<file path="src/rtl/led_cmd_parser.sv">
// LED panel command parser: buffers UART bytes in a small FIFO, decodes panel opcodes and
// presents one frame-buffer write at a time over a valid/ready handshake.
module led_cmd_parser #(
  parameter int DEPTH          = 4,
  parameter int TIMEOUT_CYCLES = 4096
) (
  input  logic       clk,
  input  logic       reset_n,
  input  logic [7:0] rx_data,
  input  logic       rx_dv,
  input  logic       fb_ready,
  input  logic       ovf_clr,
  output logic       fb_we,
  output logic [1:0] fb_op,
  output logic [3:0] fb_col,
  output logic [3:0] fb_row,
  output logic [2:0] rgb,
  output logic       overflow,
  output logic       cmd_err,
  output logic       busy
);

  localparam int AW = (DEPTH > 1) ? $clog2(DEPTH) : 1;
  localparam int CW = AW + 1;
  localparam logic [15:0] TMO_LAST = 16'(TIMEOUT_CYCLES - 1);

  typedef enum logic {
    ST_IDLE = 1'b0,
    ST_ARG  = 1'b1
  } state_t;

  logic [7:0]    mem_q [DEPTH];
  logic [AW-1:0] wr_ptr_q, wr_ptr_d;
  logic [AW-1:0] rd_ptr_q, rd_ptr_d;
  logic [CW-1:0] count_q, count_d;
  logic          overflow_q, overflow_d;

  state_t        state_q, state_d;
  logic [1:0]    op_q, op_d;
  logic [15:0]   tmo_q, tmo_d;
  logic          fb_we_q, fb_we_d;
  logic [1:0]    fb_op_q, fb_op_d;
  logic [3:0]    fb_col_q, fb_col_d;
  logic [3:0]    fb_row_q, fb_row_d;
  logic [2:0]    rgb_q, rgb_d;
  logic          cmd_err_q, cmd_err_d;

  logic       fifo_empty, fifo_full;
  logic       pop, push, drop;
  logic [7:0] byte_out;

  assign fifo_empty = (count_q == '0);
  assign fifo_full  = (count_q == CW'(DEPTH));
  // A stalled write blocks decoding so its fields stay stable until accepted.
  assign pop        = !fifo_empty && (!fb_we_q || fb_ready);
  assign push       = rx_dv && (!fifo_full || pop);
  assign drop       = rx_dv && fifo_full && !pop;
  assign byte_out   = mem_q[rd_ptr_q];

  always_ff @(posedge clk) begin
    if (push) begin
      mem_q[wr_ptr_q] <= rx_data;
    end
  end

  always_comb begin
    wr_ptr_d   = push ? wr_ptr_q + AW'(1) : wr_ptr_q;
    rd_ptr_d   = pop  ? rd_ptr_q + AW'(1) : rd_ptr_q;
    count_d    = count_q;
    overflow_d = overflow_q;
    case ({push, pop})
      2'b10:   count_d = count_q + CW'(1);
      2'b01:   count_d = count_q - CW'(1);
      default: count_d = count_q;
    endcase
    if (drop) begin
      overflow_d = 1'b1;
    end else if (ovf_clr) begin
      overflow_d = 1'b0;
    end
  end

  always_comb begin
    state_d   = state_q;
    op_d      = op_q;
    tmo_d     = tmo_q;
    fb_we_d   = fb_we_q;
    fb_op_d   = fb_op_q;
    fb_col_d  = fb_col_q;
    fb_row_d  = fb_row_q;
    rgb_d     = rgb_q;
    cmd_err_d = 1'b0;

    if (fb_we_q && fb_ready) begin
      fb_we_d = 1'b0;
    end

    if (pop) begin
      case (state_q)
        ST_IDLE: begin
          case (byte_out[7:4])
            4'h0: rgb_d = byte_out[2:0];
            4'h1: begin
              state_d = ST_ARG;
              op_d    = 2'b01;
              tmo_d   = '0;
            end
            4'h2: begin
              state_d = ST_ARG;
              op_d    = 2'b10;
              tmo_d   = '0;
            end
            4'h3: begin
              fb_we_d  = 1'b1;
              fb_op_d  = 2'b11;
              fb_col_d = 4'h0;
              fb_row_d = 4'h0;
            end
            4'hF: begin
              state_d = ST_IDLE;
            end
            default: cmd_err_d = 1'b1;
          endcase
        end
        default: begin
          // Any byte is accepted as the argument, including 0xFx.
          fb_we_d  = 1'b1;
          fb_op_d  = op_q;
          fb_col_d = byte_out[7:4];
          fb_row_d = byte_out[3:0];
          state_d  = ST_IDLE;
        end
      endcase
    end else if (state_q == ST_ARG) begin
      if (tmo_q == TMO_LAST) begin
        state_d   = ST_IDLE;
        cmd_err_d = 1'b1;
        tmo_d     = '0;
      end else begin
        tmo_d = tmo_q + 16'd1;
      end
    end
  end

  always_ff @(posedge clk or negedge reset_n) begin
    if (!reset_n) begin
      wr_ptr_q   <= '0;
      rd_ptr_q   <= '0;
      count_q    <= '0;
      overflow_q <= 1'b0;
      state_q    <= ST_IDLE;
      op_q       <= 2'b00;
      tmo_q      <= '0;
      fb_we_q    <= 1'b0;
      fb_op_q    <= 2'b00;
      fb_col_q   <= 4'h0;
      fb_row_q   <= 4'h0;
      rgb_q      <= 3'b011;
      cmd_err_q  <= 1'b0;
    end else begin
      wr_ptr_q   <= wr_ptr_d;
      rd_ptr_q   <= rd_ptr_d;
      count_q    <= count_d;
      overflow_q <= overflow_d;
      state_q    <= state_d;
      op_q       <= op_d;
      tmo_q      <= tmo_d;
      fb_we_q    <= fb_we_d;
      fb_op_q    <= fb_op_d;
      fb_col_q   <= fb_col_d;
      fb_row_q   <= fb_row_d;
      rgb_q      <= rgb_d;
      cmd_err_q  <= cmd_err_d;
    end
  end

  assign fb_we    = fb_we_q;
  assign fb_op    = fb_op_q;
  assign fb_col   = fb_col_q;
  assign fb_row   = fb_row_q;
  assign rgb      = rgb_q;
  assign overflow = overflow_q;
  assign cmd_err  = cmd_err_q;
  assign busy     = !fifo_empty || (state_q != ST_IDLE) || fb_we_q;

endmodule

</file>
<file path="config.mk">
export PLATFORM = ihp-sg13g2
export DESIGN_NAME = led_cmd_parser
export DESIGN_NICKNAME = d
export VERILOG_FILES = /design/src/rtl/led_cmd_parser.sv
export SDC_FILE = /design/constraint.sdc
export NUM_CORES = 1
export LEC_CHECK = 0
export BUFFER_PORTS_ARGS = -buffer_cell sg13g2_buf_2
export CORE_MARGIN = 20
export CORE_UTILIZATION = 45
export CTS_CLUSTER_DIAMETER = 60
export DETAILED_ROUTE_END_ITERATION = 6
export PLACE_DENSITY_LB_ADDON = 0.25
export SLEW_MARGIN = 20
export SYNTH_ARGS = -nofsm -noshare
export SYNTH_HDL_FRONTEND = slang
export SYNTH_SLANG_ARGS = --single-unit
</file>
<file path="constraint.sdc">
create_clock -name clk -period 1 [get_ports clk]
set_input_delay 0.05 -clock clk [delete_from_list [all_inputs] [get_ports clk]]
set_output_delay 0.05 -clock clk [all_outputs]
set_load 0.02 [all_outputs]
</file>
<file path="ihp-sg13g2_excerpts/config.mk">
# Some lines of ihp-sg13g2/config.mk
# A value set with ?= is a default, which the design's own settings replace.
export DONT_USE_CELLS += \
sg13g2_lgcp_1 \
sg13g2_sighold \
sg13g2_slgcp_1 \
sg13g2_dfrbp_2
export IO_PLACER_V ?= Metal2
export IO_PLACER_H ?= Metal3
export MIN_ROUTING_LAYER    ?= Metal2
export MAX_ROUTING_LAYER    ?= Metal5
</file>
<file path="ihp-sg13g2_excerpts/tech.lef">
# Some lines of ihp-sg13g2/lef/sg13g2_tech.lef
LAYER Metal1
  TYPE ROUTING ;
  DIRECTION HORIZONTAL ;
  PITCH 0.42 ;
  WIDTH 0.16 ;
END Metal1
LAYER Metal2
  TYPE ROUTING ;
  DIRECTION VERTICAL ;
  PITCH 0.48 ;
  WIDTH 0.20 ;
END Metal2
LAYER Metal3
  TYPE ROUTING ;
  DIRECTION HORIZONTAL ;
  PITCH 0.42 ;
  WIDTH 0.20 ;
END Metal3
LAYER Metal4
  TYPE ROUTING ;
  DIRECTION VERTICAL ;
  PITCH 0.48 ;
  WIDTH 0.20 ;
END Metal4
LAYER Metal5
  TYPE ROUTING ;
  DIRECTION HORIZONTAL ;
  PITCH 0.42 ;
  WIDTH 0.20 ;
END Metal5
# Some lines of ihp-sg13g2/lef/sg13g2_stdcell.lef
SITE CoreSite
  CLASS CORE ;
  SIZE 0.48 BY 3.78 ;
END CoreSite
</file>
<file path="ihp-sg13g2_excerpts/setRC.tcl">
# Some lines of ihp-sg13g2/setRC.tcl
# Resistance in kohm and capacitance in pF, per um of wire. Final timing uses extracted values instead.
set_layer_rc -layer Metal2 -resistance 2.53519E-03 -capacitance 1.69121E-04
set_layer_rc -layer Metal3 -resistance 1.54329E-03 -capacitance 1.82832E-04
set_layer_rc -layer Metal4 -resistance 6.31424E-04 -capacitance 1.66454E-04
set_layer_rc -layer Metal5 -resistance 6.84051E-04 -capacitance 8.57431E-05
set_wire_rc -signal -resistance 2.07259E-03 -capacitance 1.73072E-04
set_wire_rc -clock -resistance 2.48603E-03 -capacitance 1.44812E-04
</file>
<file path="ihp-sg13g2_excerpts/cells.lib">
/* An excerpt, not the whole library; the values are those that the flow read. Cells: for some kinds
   of gate, the type with the most instances after synthesis (run 1). Some cells of the worst setup
   path after layout (run 1) are included. Some of that path's arcs have their delay table, with
   only the index points near the path's slews and loads. Of an arc's conditions, only those that
   set its delay on the path are kept. The other tables are samples, cut to their first index
   points. Other cells, attributes and tables are omitted. */
/* ihp-sg13g2/lib/sg13g2_stdcell_typ_1p20V_25C.lib */
library (sg13g2_stdcell_typ_1p20V_25C) {
  delay_model : table_lookup;
  capacitive_load_unit (1,pf);
  leakage_power_unit : "1pW";
  time_unit : "1ns";
  voltage_unit : "1V";
  nom_temperature : 25;
  nom_voltage : 1.2;
  operating_conditions (sg13g2_stdcell_typ_1p20V_25C) {
    process : 1;
    temperature : 25;
    voltage : 1.2;
  }
  lu_table_template (TIMING_DELAY_7x7ds1) {
    variable_1 : input_net_transition;
    variable_2 : total_output_net_capacitance;
  }
  power_lut_template (passive_POWER_7x1ds1) {
    variable_1 : input_transition_time;
  }
  cell (sg13g2_buf_1) {
    area : 7.2576;
    pin (X) {
      direction : "output";
      function : "A";
      timing () {
        related_pin : "A";
        timing_sense : positive_unate;
        timing_type : combinational;
        cell_rise (TIMING_DELAY_7x7ds1) {
          index_1 ("0.0186, 0.0966, 0.174");
          index_2 ("0.001, 0.0234");
          values ( \
            "0.0497009, 0.115315", \
            "0.0829743, 0.149228", \
            "0.103788, 0.170779" \
          );
        }
      }
    }
    pin (A) {
      direction : "input";
      capacitance : 0.00226339;
      rise_capacitance : 0.00229273;
      fall_capacitance : 0.00223405;
    }
  }
  cell (sg13g2_dfrbpq_1) {
    area : 48.9888;
    cell_leakage_power : 510.516;
    pin (Q) {
      direction : "output";
      function : "IQ";
    }
    pin (CLK) {
      direction : "input";
      capacitance : 0.00276968;
      rise_capacitance : 0.00296935;
      fall_capacitance : 0.00253673;
      internal_power () {
        rise_power (passive_POWER_7x1ds1) {
          index_1 ("0.0186, 0.0966");
          values ( \
            "0.0110468, 0.0106605" \
          );
        }
      }
    }
    pin (D) {
      direction : "input";
      capacitance : 0.00141962;
      rise_capacitance : 0.00140953;
      fall_capacitance : 0.00142972;
    }
    pin (RESET_B) {
      direction : "input";
      capacitance : 0.00508666;
      rise_capacitance : 0.00509659;
      fall_capacitance : 0.00507838;
    }
    ff (IQ,IQN) {
      clear : "RESET_B'";
      clocked_on : "CLK";
      next_state : "D";
    }
  }
  cell (sg13g2_dfrbpq_2) {
    area : 50.8032;
    pin (Q) {
      direction : "output";
      function : "IQ";
      timing () {
        related_pin : "CLK";
        timing_sense : non_unate;
        timing_type : rising_edge;
        cell_fall (TIMING_DELAY_7x7ds1) {
          index_1 ("0.0186, 0.0966");
          index_2 ("0.001, 0.0468, 0.078");
          values ( \
            "0.166796, 0.229169, 0.264228", \
            "0.204373, 0.266674, 0.301771" \
          );
        }
      }
    }
    pin (CLK) {
      direction : "input";
      capacitance : 0.00277906;
      rise_capacitance : 0.00297907;
      fall_capacitance : 0.00254571;
    }
    pin (D) {
      direction : "input";
      capacitance : 0.00142328;
      rise_capacitance : 0.00141333;
      fall_capacitance : 0.00143324;
    }
    pin (RESET_B) {
      direction : "input";
      capacitance : 0.00513072;
      rise_capacitance : 0.00514108;
      fall_capacitance : 0.00512209;
    }
    ff (IQ,IQN) {
      clear : "RESET_B'";
      clocked_on : "CLK";
      next_state : "D";
    }
  }
  cell (sg13g2_inv_1) {
    area : 5.4432;
    cell_leakage_power : 63.0032;
    pin (Y) {
      direction : "output";
      function : "!(A)";
    }
    pin (A) {
      direction : "input";
      capacitance : 0.00286745;
      rise_capacitance : 0.0029192;
      fall_capacitance : 0.00281571;
    }
  }
  cell (sg13g2_mux2_1) {
    area : 18.144;
    cell_leakage_power : 246.339;
    pin (X) {
      direction : "output";
      function : "(!S*A0)+(S*A1)";
    }
    pin (A0) {
      direction : "input";
      capacitance : 0.00278055;
      rise_capacitance : 0.00282301;
      fall_capacitance : 0.00273808;
    }
    pin (A1) {
      direction : "input";
      capacitance : 0.00288461;
      rise_capacitance : 0.0029269;
      fall_capacitance : 0.00284232;
    }
    pin (S) {
      direction : "input";
      capacitance : 0.00505031;
      rise_capacitance : 0.00509659;
      fall_capacitance : 0.00500403;
    }
  }
  cell (sg13g2_mux4_1) {
    area : 38.1024;
    pin (X) {
      direction : "output";
      function : "(A0*(!S0*!S1))+(A1*(S0*!S1))+(A2*(!S0*S1))+(A3*(S0*S1))";
      timing () {
        related_pin : "S0";
        timing_sense : negative_unate;
        timing_type : combinational;
        when : "(A2 * !A3 * S1)";
        cell_rise (TIMING_DELAY_7x7ds1) {
          index_1 ("0.0186, 0.0966");
          index_2 ("0.001, 0.0234");
          values ( \
            "0.175779, 0.256402", \
            "0.21308, 0.294029" \
          );
        }
      }
    }
    pin (A0) {
      direction : "input";
      capacitance : 0.0027824;
      rise_capacitance : 0.00282588;
      fall_capacitance : 0.00273892;
    }
    pin (A1) {
      direction : "input";
      capacitance : 0.00275974;
      rise_capacitance : 0.00280055;
      fall_capacitance : 0.00271894;
    }
    pin (A2) {
      direction : "input";
      capacitance : 0.00278105;
      rise_capacitance : 0.0028228;
      fall_capacitance : 0.0027393;
    }
    pin (A3) {
      direction : "input";
      capacitance : 0.00284281;
      rise_capacitance : 0.00288339;
      fall_capacitance : 0.00280222;
    }
    pin (S0) {
      direction : "input";
      capacitance : 0.00824878;
      rise_capacitance : 0.00983066;
      fall_capacitance : 0.0066669;
    }
    pin (S1) {
      direction : "input";
      capacitance : 0.00501805;
      rise_capacitance : 0.0050733;
      fall_capacitance : 0.0049628;
    }
  }
  cell (sg13g2_nand2_1) {
    area : 7.2576;
    cell_leakage_power : 81.2456;
    pin (Y) {
      direction : "output";
      function : "!(A*B)";
    }
    pin (A) {
      direction : "input";
      capacitance : 0.00288593;
      rise_capacitance : 0.00292764;
      fall_capacitance : 0.00284422;
    }
    pin (B) {
      direction : "input";
      capacitance : 0.00297812;
      rise_capacitance : 0.00309603;
      fall_capacitance : 0.0028602;
    }
  }
  cell (sg13g2_nor2_2) {
    area : 10.8864;
    pin (Y) {
      direction : "output";
      function : "!(A+B)";
      timing () {
        related_pin : "B";
        timing_sense : negative_unate;
        timing_type : combinational;
        cell_fall (TIMING_DELAY_7x7ds1) {
          index_1 ("0.0186, 0.0966");
          index_2 ("0.001, 0.0234, 0.039");
          values ( \
            "0.0197571, 0.0476104, 0.0650549", \
            "0.0386333, 0.0870498, 0.10944" \
          );
        }
      }
    }
    pin (A) {
      direction : "input";
      capacitance : 0.00580332;
      rise_capacitance : 0.0057576;
      fall_capacitance : 0.00584904;
    }
    pin (B) {
      direction : "input";
      capacitance : 0.00560432;
      rise_capacitance : 0.00575112;
      fall_capacitance : 0.00545751;
    }
  }
  cell (sg13g2_o21ai_1) {
    area : 9.072;
    cell_leakage_power : 126.64;
    pin (Y) {
      direction : "output";
      function : "!((A1+A2)*B1)";
    }
    pin (A1) {
      direction : "input";
      capacitance : 0.00337155;
      rise_capacitance : 0.00346418;
      fall_capacitance : 0.00327892;
    }
    pin (A2) {
      direction : "input";
      capacitance : 0.0033406;
      rise_capacitance : 0.00352754;
      fall_capacitance : 0.00315366;
    }
    pin (B1) {
      direction : "input";
      capacitance : 0.00320963;
      rise_capacitance : 0.00329962;
      fall_capacitance : 0.00311964;
    }
  }
  cell (sg13g2_xor2_1) {
    area : 14.5152;
    pin (X) {
      direction : "output";
      function : "(A^B)";
      timing () {
        related_pin : "B";
        timing_sense : positive_unate;
        timing_type : combinational;
        when : "!A";
        cell_rise (TIMING_DELAY_7x7ds1) {
          index_1 ("0.0186, 0.0966, 0.174");
          index_2 ("0.001, 0.0234");
          values ( \
            "0.0748588, 0.203347", \
            "0.106176, 0.236836", \
            "0.127468, 0.258204" \
          );
        }
      }
    }
    pin (A) {
      direction : "input";
      capacitance : 0.00574527;
      rise_capacitance : 0.00581365;
      fall_capacitance : 0.00567688;
    }
    pin (B) {
      direction : "input";
      capacitance : 0.00513561;
      rise_capacitance : 0.00521677;
      fall_capacitance : 0.00505445;
    }
  }
}
</file>
# Word level (Yosys, flattened, before mapping)
# Memories as Yosys holds them, arrays and structs flattened.
# Cells that the tools add are included.
[totals]
regBits = 42
mem_bits_rw = 32
input_bits = 13
out_inout_bits = 17
wordCells = 86
memories = 1
[memory_table]
columns = ["memory", "words", "word_bits", "rd", "rd_clocked_by_memory_dff", "write_ports", "line", "text"]
rows = [
  ["mem_q", 4, 8, 1, 0, 1, "32", "logic [7:0] mem_q [DEPTH];"],
]
[op_classes]
add_sub_neg = 5
eq_ne = 9
mux = 30
bitwise_logic = 1
reduce_logical = 27
[ops]
columns = ["op", "n"]
rows = [
  ["16-bit 2-to-1 mux", 5],
  ["1-bit 2-to-1 mux", 18],
  ["16-bit by 1-bit adder with 16-bit output (second input constant)", 1],
  ["16-bit by 12-bit == test with 1-bit output (second input constant)", 1],
  ["4-bit 2-to-1 mux", 3],
  ["2-bit nonzero test", 6],
  ["3-bit AND reduction", 3],
  ["4-bit by 2-bit == test with 1-bit output (second input constant)", 2],
  ["3-bit one-hot mux with 2 select lines", 1],
  ["1-bit logical AND", 5],
  ["5-bit OR reduction", 1],
  ["2-bit by 1-bit adder with 2-bit output (second input constant)", 2],
  ["4-bit by 1-bit == test with 1-bit output (second input constant)", 1],
  ["4-bit == test (second input constant)", 1],
  ["1-bit logical NOT", 4],
  ["4-bit logical NOT", 1],
  ["1-bit logical OR", 4],
  ["2-bit 2-to-1 mux", 2],
  ["2-bit one-hot mux with 2 select lines", 1],
  ["3-bit by 1-bit adder with 3-bit output (second input constant)", 1],
  ["3-bit == test (second input constant)", 1],
  ["3-bit logical NOT", 1],
  ["3-bit by 1-bit subtractor with 3-bit output (second input constant)", 1],
  ["2-bit by 1-bit == test with 1-bit output (second input constant)", 1],
  ["other kinds (5)", 5],
]

# Depth between registers and ports, before layout
# Gate-level depths: netlist (run 1).
[depth]
depth_word = 7
depth_mapped = 7
ltp_nobuf = 5

# Worst setup path before layout (run 1)
# No wires, ideal clock.
[synth_timing]
path_kind = "register -> register"
start = "register fb_we_q (netlist: fb_we)"
end = "memory mem_q[1][0]"
setup_ns = 0.122
arrival_time_ns = 1.034
required_ns = 0.878
path_slack_ns = -0.156
stages_incl_launch_ff = 7
n_path_buf = 1
synth_period_minus_slack_ns = 1.156
path_cell_list = "dfrbpq_1 -> nor2b_2 -> nand3_1 -> nand3_1 -> or2_1 -> buf_4 -> mux2_1"
[synth_between]
elab_chain_cells = 7
[synth_lines]
columns = ["element", "line", "text"]
rows = [
  ["start, declared", "41", "logic fb_we_q, fb_we_d;"],
  ["start signal, assigned", "168", "fb_we_q <= fb_we_d;"],
  ["1-bit logical NOT", "55", "assign pop = !fifo_empty && (!fb_we_q || fb_ready);"],
  ["1-bit logical OR", "55", ""],
  ["1-bit logical AND", "55", ""],
  ["1-bit logical OR", "56", "assign push = rx_dv && (!fifo_full || pop);"],
  ["1-bit logical AND", "56", ""],
  ["1-bit 2-to-1 mux", "61", "if (push) begin"],
  ["1-bit 2-to-1 mux (implied by the code)", "62", "mem_q[wr_ptr_q] <= rx_data;"],
  ["end, declared", "32", ""],
]
# No other way between the ends.

# Worst setup path in the final report (run 1)
[layout_timing]
start = "register rd_ptr_q[0]"
end = "register tmo_q[14]"
[layout_between]
elab_chain_cells = 5
word_cells_on_any_way = 6
classes_between = "eq/ne (2); reduce/logical (3); memory (1)"
[layout_lines]
columns = ["element", "line", "text"]
rows = [
  ["start, declared", "34", "logic [AW-1:0] rd_ptr_q, rd_ptr_d;"],
  ["start signal, assigned", "162", "rd_ptr_q <= rd_ptr_d;"],
  ["memory 4 x 8 bit (*)", "n/a", ""],
  ["4-bit by 2-bit == test with 1-bit output or 4-bit by 1-bit == test with 1-bit output (tied branches)", "101", "case (byte_out[7:4])"],
  ["2-bit OR reduction (no line) (*)", "n/a", ""],
  ["2-bit nonzero test (no line) (*)", "n/a", ""],
  ["3-bit AND reduction (no line) (*)", "n/a", ""],
  ["end signal, assigned", "167", "tmo_q <= tmo_d;"],
  ["end, declared", "40", "logic [15:0] tmo_q, tmo_d;"],
]
# Mark *: on every way between the ends. The rest lies on a longest branch, timed or not.
# A chain may end at the register's enable or synchronous reset.

# Use of the excerpt's cells after synthesis (run 1)
[synth_cells_by_type]
columns = ["cell_type", "n", "total_area_um2"]
rows = [
  ["dfrbpq_1", 74, 3625.2],
  ["mux2_1", 34, 616.9],
  ["o21ai_1", 25, 226.8],
  ["nand2_1", 22, 159.7],
  ["inv_1", 18, 98.0],
  ["xor2_1", 12, 174.2],
  ["mux4_1", 8, 304.8],
  ["nor2_2", 1, 10.9],
  ["buf_1", 1, 7.3],
  ["other types (21)", 99, 1008.7],
  ["total", 294, 6232.4],
]

# Cell delays on the worst setup path of the routed design (run 1)
# Extracted parasitics: loads include the wires, and delays are computed at the effective capacitance, not at the whole load.
[layout_path_start]
path_kind = "register -> register"
launch_clock_arrival_ns = 0.3312
[layout_path_arcs]
columns = ["cell_type", "arc", "edges", "input_wire_delay_ns", "input_slew_ns", "fanout", "load_cap_pF", "arc_delay_ns"]
rows = [
  ["dfrbpq_2", "CLK -> Q", "rise -> fall", 0.0000, 0.0324, 3, 0.0224, 0.2024],
  ["buf_8", "A -> X", "fall -> fall", 0.0002, 0.0468, 5, 0.0284, 0.0860],
  ["mux4_1", "S0 -> X", "fall -> rise", 0.0005, 0.0264, 2, 0.0108, 0.2149],
  ["buf_1", "A -> X", "rise -> rise", 0.0002, 0.0653, 1, 0.0083, 0.0911],
  ["xor2_1", "B -> X", "rise -> rise", 0.0001, 0.0437, 2, 0.0088, 0.1298],
  ["buf_1", "A -> X", "rise -> rise", 0.0001, 0.0990, 1, 0.0048, 0.0949],
  ["nor2b_2", "B_N -> Y", "rise -> rise", 0.0000, 0.0319, 2, 0.0154, 0.1275],
  ["buf_8", "A -> X", "rise -> rise", 0.0002, 0.0794, 8, 0.0662, 0.1104],
  ["nor2_2", "B -> Y", "rise -> fall", 0.0010, 0.0466, 1, 0.0040, 0.0312],
]
[layout_path_end]
arrival_time_ns = 1.4216
required_ns = 1.2165
path_slack_ns = -0.2051

==> results of run 1 <==
[metal layers]
| layer | global-route usage | up-vias | routed length, um |
|---|---|---|---|
| Metal5 | 0 | - | 0 |
| Metal4 | 0 | 0 | 81 |
| Metal3 | 0.0933 | 25 | 4370 |
| Metal2 | 0.164 | 1176 | 6190 |
| Metal1 | - | 1434 | - |
[sequential cells by signal, indices dropped and copies added, names as in the netlist, 2 cells and up]
name and flops:
tmo_q 16, wr_ptr_q 2, rd_ptr_q 2, op_q 2, fb_op 2, fb_row 4, count_q 3, fb_col 4
rgb 3, mem_q 32
[area by class of cell]
type,instances,area share
Tie cell,32,0.0281
Clock buffer,26,0.0553
Sequential cell,74,0.439
Inverter,18,0.0118
Timing Repair Buffer,139,0.166
Clock inverter,6,0.00395
Multi-Input combinational cell,191,0.296
[cell families after synthesis]
family	synth area share
flops	0.582
compound gates	0.0512
mux	0.148
xor+xnor	0.0349
simple gates	0.146
other cells	0.00116
buf+inv	0.0376
[placed cells by master (no fill, tap or decap), drive strengths merged]
cell | Yosys | layout
or2 | 2 | 2
nor3 | 6 | 6
and2 | 6 | 6
a21oi | 6 | 6
nand4 | 7 | 7
and4 | 4 | 4
xor2 | 12 | 12
a22oi | 3 | 3
o21ai | 25 | 25
buf | 10 | 155
dlygate4sd3 | 0 | 10
and3 | 1 | 1
inv | 18 | 24
or3 | 2 | 2
tiehi | 1 | 32
nor2 | 17 | 17
nand3 | 21 | 21
dfrbpq | 74 | 74
mux4 | 8 | 8
mux2 | 34 | 34
xnor2 | 3 | 3
nand2 | 22 | 22
nor2b | 5 | 5
nand2b | 7 | 7
[final timing paths]
path	to	slack (ns)	cells after the start
min	tmo_q[13]$_DFFE_PN0P_	0.08	2
max in group asynchronous	tmo_q[10]$_DFFE_PN0P_	0.72	3
max	tmo_q[14]$_DFFE_PN0P_	-0.21	8
min reg2reg	fb_row[2]$_DFFE_PN0P_	0.30	2
max reg2reg	tmo_q[14]$_DFFE_PN0P_	-0.21	8
min in group clk	overflow$_DFFE_PN0P_	0.12	6
[power breakdown]
group	internal (mW)	switching, mW	total (mW)
Sequential	5.55	0.420	5.97
Combinational	2.28	1.72	4.00
Clock	1.32	0.836	2.16
[per-stage QoR]
step / worst slack (ns) / std cells / util / power (mW)
final: -0.205 / 486 / 0.623 / 12.1
after global routing: -0.258 / 486 / 0.623 / 12.7
after CTS: -0.173 / 479 / 0.615 / 12.0
after detailed placement: -0.256 / 427 / 0.554 / 9.59
after global placement: -0.187 / 427 / 0.554 / 9.48
after floorplan: -0.0937 / 325 / - / 8.14
[what timing repair did]
item / CTS / global route
hold buffers: 10 / 0
resized for setup: 19 / 14
setup endpoints to repair: 67 / 72
hold endpoints to repair: 33 / 0
setup buffers: 10 / 7
pin swaps: 9 / 5
[worst register-to-register path, delay by kind of cell, from the launching register on]
| family | cells | stage delay (ns) |
|---|---|---|
| simple gates | 2 | 0.16 |
| mux | 1 | 0.22 |
| flops | 1 | 0.20 |
| buf+inv | 4 | 0.38 |
| xor+xnor | 1 | 0.13 |
==> results.py, run 1 <==
metrics = {
    "finish": {
        "nFillCells": 651,
        "multi_input_area_mm2": 0.00245,
        "design_area_mm2": 0.00828,
        "finalNetCount": 486,
        "drive_above_1_share": 0.214,
        "syn2layout_area_growth_pct": 32.8,
        "diodes": 0,
        "ff_latch_area_mm2": 0.00363,
    },
    "yosys": {
        "ys_warn_count": 1,
        "synth_common_cells": "74 x dfrbpq_1, 34 x mux2_1, 25 x o21ai_1, 22 x nand2_1, 21 x nand3_1",
        "post-synth-top-count-cell": "dfrbpq_1",
        "ys_dominant_reg_cell": "dfrbpq_1",
        "synth_cell_types": 30,
        "synth_top_area_frac": 0.582,
        "syn_avg_cell_area_um2": 21.2,
        "synth_seq_cells": 74,
        "synthTopCellsByArea": "dfrbpq_1 58%, mux2_1 9.9%, mux4_1 4.9%",
        "yosysSeqAreaShare": 0.582,
        "synth_top_area_cell": "dfrbpq_1",
        "synthCells": 294,
        "synth_area_mm2": 0.00623,
    },
    "clock_network": {
        "path_clk_slew_ns": 0.03,
        "cts.sinks": 74,
        "cts_htree_levels": 4,
        "cts.root.buffer_cell": "buf_4",
        "clockBufferDepth": 2,
        "cts_tree": "done",
        "cts_buffers": 17,
        "insertion_delay_ns": 0.34,
    },
    "floorplanning": {
        "dieArea_mm2": 0.0249,
        "nWellTaps": 0,
        "core.rowCount": 30,
        "core_region_area_mm2": 0.0133,
        "fp.dieH_um": 158,
        "io_pins": 30,
        "initial_core_util": 0.469,
        "die_width_um": 158,
    },
    "critical_path": {
        "path_max_fanout": 8,
        "crit_type": "reg -> reg",
        "crit_family": "buffers and inverters",
        "critPathArrivalTime_ns": 1.42,
        "worst_setup_path_start_kind": "flip-flop",
        "worstSetupEndpointType": "flip-flop",
        "worstPathCellList": "buf_8 -> mux4_1 -> buf_1 -> xor2_1 -> buf_1 -> nor2b_2 -> buf_8 -> nor2_2",
        "cp_slowest_stage_delay_ns": 0.21,
        "slowest_stage": "mux4_1",
        "r2r_start": "rd_ptr_q[0]$_DFFE_PN0P_",
        "crit_buf_inv": 4,
        "cp-startpoint": "rd_ptr_q[0]$_DFFE_PN0P_",
        "required_ns": 1.22,
    },
    "sta": {
        "finalHoldViolations": 0,
        "slew_headroom": 0.904,
        "fin_hold_ws_ns": 0.0790,
        "fmax_ghz": 0.830,
        "tightest_slew_ns": 0.240,
        "period_share": 1.21,
        "maxSlewViolCount": 0,
        "fanout_violations": 1,
        "setup_slack_ns": -0.205,
        "fin_worst_skew_ns": 0.00578,
        "setup-violations-final": 35,
        "period_minus_slack_ns": 1.21,
        "rsz0062_at_grt": "yes",
        "setup_tns_ns": -5.58,
    },
    "power_and_ir_drop": {
        "leakagePower_nw": 372,
        "ir_drop_mv": 30.3,
        "power.density_mw_per_mm2": 1470,
    },
    "global_route": {
        "grt_pass1_vias": 2753,
        "antenna_found_initial": 0,
        "grt_overflow_total": 0,
        "grt_util_all_layers": 0.0622,
        "grt_first_pass_wirelength_mm": 17.3,
        "grt_max_degree": 17,
    },
    "drt": {
        "dr.first_iter.drc_count": 103,
        "drtAntennaViolNets": 0,
        "routed_wl_mm": 10.6,
        "vias": 2635,
        "wl_per_cell_um": 21.9,
        "drc": 0,
        "vias_per_cell": 5.42,
        "drt_pass1_iterations": 4,
    },
    "run": {
        "cap_violations": 0,
    },
    "outcome": {
        "violations": "max-fanout violations, negative setup slack",
        "status": "finished with violations",
    },
    "min_path": {
        "hp-class": "in -> async",
    },
    "place": {
        "placed_area_mm2": 0.00736,
        "gp_congestion": 0.473,
        "dp_hpwl_mm": 7.62,
        "port-buffer-count": 29,
    },
}
No activity file was read; power rests on OpenSTA's default activity.
==> inputs of run 2 (changes only) <==
--- a/config.mk
+++ b/config.mk
@@ -7,7 +7,7 @@
 export LEC_CHECK = 0
 export BUFFER_PORTS_ARGS = -buffer_cell sg13g2_buf_2
 export CORE_MARGIN = 20
-export CORE_UTILIZATION = 45
+export CORE_UTILIZATION = 30
 export CTS_CLUSTER_DIAMETER = 60
 export DETAILED_ROUTE_END_ITERATION = 6
 export PLACE_DENSITY_LB_ADDON = 0.25
==> results.py, run 2 (same netlist as run 1, synthesis figures left out) <==
metrics = {
    "floorplanning": {
        "io_pins": 30,
        "fp.dieH_um": 184,
        "dieArea_mm2": 0.0339,
        "nWellTaps": 0,
        "initial_core_util": 0.310,
        "core_region_area_mm2": 0.0201,
        "die_width_um": 184,
        "core.rowCount": 37,
    },
    "critical_path": {
        "r2r_end": "op_q[1]$_DFFE_PN0P_",
        "worstSetupEndpointType": "flip-flop",
        "rr_worst_depth": 6,
        "required_ns": 1.17,
        "critPathArrivalTime_ns": 1.32,
        "r2r_start": "rd_ptr_q[0]$_DFFE_PN0P_",
        "crit_type": "reg -> reg",
        "worst_setup_path_start_kind": "flip-flop",
        "path_max_fanout": 6,
        "reg2reg_slack_ns": -0.15,
    },
    "finish": {
        "diodes": 0,
        "drive_above_1_share": 0.192,
        "layout_common_cells": "80 x buf_1, 72 x dfrbpq_1, 34 x mux2_1, 34 x buf_2, 32 x tiehi",
        "largest_register_ffs": 32,
        "top_regs": "mem_q x32, tmo_q x16",
        "layout_commonest_cell": "buf_1",
        "finalNetCount": 475,
        "syn2layout_area_growth_pct": 36.5,
        "design_area_mm2": 0.00851,
        "top_register": "mem_q",
    },
    "sta": {
        "tightest_slew_ns": 0.234,
        "setup-violations-final": 64,
        "fin_worst_skew_ns": 0.00623,
        "setup_slack_ns": -0.147,
        "finalHoldViolations": 0,
        "fanout_violations": 1,
        "rsz0062_at_grt": "yes",
        "fmax_ghz": 0.872,
        "period_share": 1.15,
        "maxSlewViolCount": 0,
        "slew_headroom": 0.907,
        "period_minus_slack_ns": 1.15,
    },
    "min_path": {
        "hp-start": "rx_dv",
        "min_delay_worst_endpoint": "overflow$_DFFE_PN0P_",
        "hold_path_depth": 3,
        "hp-class": "in -> reg",
    },
    "power_and_ir_drop": {
        "ir_drop_mv": 20.5,
        "power.total_mw": 13.2,
        "power.density_mw_per_mm2": 1550,
        "leakagePower_nw": 786,
    },
    "clock_network": {
        "cts.root.buffer_cell": "buf_8",
        "cts.sinks": 74,
        "path_clk_slew_ns": 0.03,
        "cts_tree": "done",
        "cts_htree_levels": 4,
        "clockBufferDepth": 2,
        "cts_buffers": 17,
        "insertion_delay_ns": 0.29,
    },
    "global_route": {
        "grt_pass1_vias": 2743,
        "antenna_found_initial": 0,
        "grt_util_all_layers": 0.0439,
        "grt_max_degree": 17,
        "grt_first_pass_wirelength_mm": 16.6,
        "grt_overflow_total": 0,
    },
    "place": {
        "dp_hpwl_mm": 7.60,
        "port-buffer-count": 29,
        "placed_area_mm2": 0.00733,
        "gp_congestion": 0.472,
    },
    "drt": {
        "vias_per_cell": 5.20,
        "routed_wl_mm": 10.4,
        "vias": 2466,
        "drt_pass1_iterations": 4,
        "drtAntennaViolNets": 0,
        "dr.first_iter.drc_count": 84,
        "drc": 0,
        "wl_per_cell_um": 22.0,
    },
    "run": {
        "cap_violations": 0,
    },
    "outcome": {
        "violations": "max-fanout violations, negative setup slack",
        "status": "finished with violations",
    },
}
[run 2: changes by cell type in the layout (fill, tap and decap cells not counted), sizes merged]
cell	change
buf	-12
[run 2: how the worst max path moves through the flow]
stage	endpoint	startpoint	depth (start not counted)	slack [ns]
3_3_place_gp	fb_op[0]$_DFFE_PN0P_	rd_ptr_q[0]$_DFFE_PN0P_	5	-0.14
3_5_place_dp	fb_row[1]$_DFFE_PN0P_	rd_ptr_q[0]$_DFFE_PN0P_	6	-0.18
4_1_cts	fb_op[0]$_DFFE_PN0P_	rd_ptr_q[0]$_DFFE_PN0P_	5	-0.16
2_1_floorplan	rgb[2]$_DFFE_PN0P_	rd_ptr_q[0]$_DFFE_PN0P_	5	-0.09
6_report	op_q[1]$_DFFE_PN0P_	rd_ptr_q[0]$_DFFE_PN0P_	6	-0.15
5_1_grt	op_q[1]$_DFFE_PN0P_	rd_ptr_q[0]$_DFFE_PN0P_	6	-0.23
[run 2: critical path: stages (launching register included)]
cell and delay [ns]:
dfrbpq_2 0.26, mux4_1 0.28, nor2_2 0.14, nand2_2 0.08
buf_2 0.09, o21ai_1 0.08, nor2b_1 0.10
[run 2: timing repair]
action	in CTS	in global routing
endpoints found under the setup margin	66	72
pin swaps	9	5
hold endpoints to repair	37	0
resized for setup	21	7
setup buffers	5	4
hold buffers	10	0
[run 2: routing by layer]
layer,part of all wire,vias up,routed length (um),GRT usage
Metal1,-,1411,-,-
Metal2,0.57,1041,5920,0.113
Metal3,0.42,14,4370,0.0682
Metal4,0.012,0,121,0
Metal5,0,-,0,0
[run 2: through the flow]
stage	cells	setup WS (ns)	utilization	TNS, ns	hold WS [ns]
floorplan	325	-0.0937	-	-3.68	0.147
global placement	425	-0.137	0.365	-4.74	0.247
detailed placement	425	-0.176	0.365	-6.21	0.251
CTS	471	-0.156	0.422	-5.40	0.00541
global route	474	-0.232	0.424	-9.22	0.0572
finish	474	-0.147	0.424	-4.27	0.0306
[run 2: where the power goes]
group	internal [mW]	switching [mW]
Sequential	5.55	0.455
Clock	2.50	1.03
Combinational	2.10	1.55
[run 2: area by class of cell]
cell class / count / area, um^2
inverter: 18 / 98.0
tie: 32 / 232
sequential: 74 / 3630
clock inverter: 6 / 32.7
fill: 1193 / 11600
multi-input combinational: 191 / 2440
clock buffer: 25 / 807
timing repair buffer: 128 / 1270
==> inputs of run 3 (changes only) <==
--- a/config.mk
+++ b/config.mk
@@ -7,9 +7,10 @@
 export LEC_CHECK = 0
 export BUFFER_PORTS_ARGS = -buffer_cell sg13g2_buf_2
 export CORE_MARGIN = 20
-export CORE_UTILIZATION = 30
+export CORE_UTILIZATION = 50
 export CTS_CLUSTER_DIAMETER = 60
 export DETAILED_ROUTE_END_ITERATION = 6
+export HOLD_SLACK_MARGIN = 0.08
 export PLACE_DENSITY_LB_ADDON = 0.25
 export SLEW_MARGIN = 20
 export SYNTH_ARGS = -nofsm -noshare
==> results.py, run 3 (same netlist as run 1, synthesis figures left out) <==
metrics = {
    "clock_network": {
        "cts_buffers": 17,
        "cts.sinks": 74,
        "cts.root.buffer_cell": "buf_4",
        "path_clk_slew_ns": 0.03,
        "cts_tree": "done",
        "insertion_delay_ns": 0.33,
        "cts_htree_levels": 4,
        "clockBufferDepth": 2,
    },
    "sta": {
        "setup_slack_ns": -0.202,
        "setup-violations-final": 49,
        "fanout_violations": 1,
        "finalHoldViolations": 0,
        "period_share": 1.20,
        "slew_headroom": 0.899,
        "fin_worst_skew_ns": 0.00403,
        "tightest_slew_ns": 0.254,
        "maxSlewViolCount": 0,
        "setup_tns_ns": -5.24,
        "rsz0062_at_grt": "yes",
        "fmax_ghz": 0.832,
        "period_minus_slack_ns": 1.20,
    },
    "drt": {
        "vias": 2636,
        "drc": 0,
        "drtAntennaViolNets": 0,
        "vias_per_cell": 5.61,
        "routed_wl_mm": 10.4,
        "dr.first_iter.drc_count": 88,
        "wl_per_cell_um": 22.2,
        "drt_pass1_iterations": 4,
    },
    "power_and_ir_drop": {
        "power.density_mw_per_mm2": 1450,
        "ir_drop_mv": 17.1,
        "leakagePower_nw": 283,
    },
    "global_route": {
        "grt_overflow_total": 0,
        "grt_first_pass_wirelength_mm": 16.7,
        "grt_util_all_layers": 0.0630,
        "grt_pass1_vias": 2739,
        "grt_max_degree": 17,
        "antenna_found_initial": 0,
    },
    "floorplanning": {
        "nWellTaps": 0,
        "die_width_um": 152,
        "core_region_area_mm2": 0.0118,
        "dieArea_mm2": 0.0230,
        "io_pins": 30,
        "initial_core_util": 0.529,
        "fp.dieH_um": 152,
        "core.rowCount": 28,
    },
    "critical_path": {
        "cp-startpoint": "rd_ptr_q[0]$_DFFE_PN0P_",
        "worst_setup_path_start_kind": "flip-flop",
        "r2r_start": "rd_ptr_q[0]$_DFFE_PN0P_",
        "path_max_fanout": 7,
        "reg2reg_slack_ns": -0.20,
        "critPathArrivalTime_ns": 1.41,
        "endpoint": "tmo_q[6]$_DFFE_PN0P_",
        "crit_type": "reg -> reg",
        "worstSetupEndpointType": "flip-flop",
        "r2r_end": "tmo_q[6]$_DFFE_PN0P_",
        "required_ns": 1.21,
        "rr_worst_depth": 6,
    },
    "finish": {
        "top_regs": "mem_q x32, tmo_q x16",
        "syn2layout_area_growth_pct": 31.1,
        "finish.utilization": 0.693,
        "finalNetCount": 471,
        "top_register": "mem_q",
        "layout_common_cells": "70 x buf_1, 70 x dfrbpq_1, 38 x buf_2, 34 x mux2_1, 32 x tiehi",
        "diodes": 0,
        "fin_cells": 470,
        "largest_register_ffs": 32,
        "multi_input_area_mm2": 0.00245,
        "drive_above_1_share": 0.213,
        "ff_latch_area_mm2": 0.00363,
        "nFillCells": 544,
    },
    "place": {
        "port-buffer-count": 29,
        "pre_cts_ws_ns": -0.187,
        "dp_hpwl_mm": 7.42,
        "dp.cells": 414,
        "gp_congestion": 0.490,
    },
    "min_path": {
        "hp-class": "in -> reg",
    },
    "outcome": {
        "violations": "max-fanout violations, negative setup slack",
        "status": "finished with violations",
    },
    "run": {
        "cap_violations": 0,
    },
}
[run 3: per-stage QoR]
step,hold WS [ns],power [mW],instance area [um^2]
floorplan,0.147,8.14,6480
global placement,0.245,9.25,7220
detailed placement,0.246,9.35,7220
CTS,0.0944,11.6,7980
global route,0.149,12.4,8170
finish,0.138,11.9,8170
[run 3: cell type report]
class | count | share of cell area
multi-input combinational | 191 | 0.300
sequential | 74 | 0.445
inverter | 18 | 0.0120
clock buffer | 25 | 0.0551
timing repair buffer | 124 | 0.156
clock inverter | 6 | 0.00400
tie | 32 | 0.0284
[run 3: what timing repair did]
action	in CTS	in global routing
pin swaps	11	11
endpoints found under the hold margin	39	0
setup buffers	5	10
hold buffers	11	0
resized for setup	8	27
endpoints found under the setup margin	69	71
[run 3: worst min-delay path by stage]
stage	startpoint	endpoint	slack (ns)	cells after the start
after floorplan	reset_n	cmd_err$_DFF_PN0_	0.15	0
after global placement	ovf_clr	overflow$_DFFE_PN0P_	0.24	3
after detailed placement	ovf_clr	overflow$_DFFE_PN0P_	0.25	3
after CTS	fb_ready	fb_we$_DFF_PN0_	0.09	4
after global routing	fb_ready	overflow$_DFFE_PN0P_	0.15	6
final	fb_ready	tmo_q[0]$_DFFE_PN0P_	0.14	5
[run 3: report_power, final]
| part | total, mW | internal [mW] | switching [mW] |
|---|---|---|---|
| logic | 3.75 | 2.12 | 1.63 |
| registers | 5.99 | 5.55 | 0.442 |
| clock network | 2.12 | 1.31 | 0.808 |
[run 3: routing by layer]
metal	share of wire	wire, um	global-route usage	vias to the layer above
Metal5	0	0	0	-
Metal1	-	-	-	1399
Metal2	0.55	5730	0.164	1186
Metal4	0.032	329	0	0
Metal3	0.42	4380	0.0964	51
[run 3: critical path, stage by stage (launching register included)]
cell and delay (ns):
dfrbpq_2 0.25, mux4_1 0.32, xor2_1 0.14, nand3_1 0.16, buf_8 0.13, nand3_1 0.04
o21ai_1 0.05
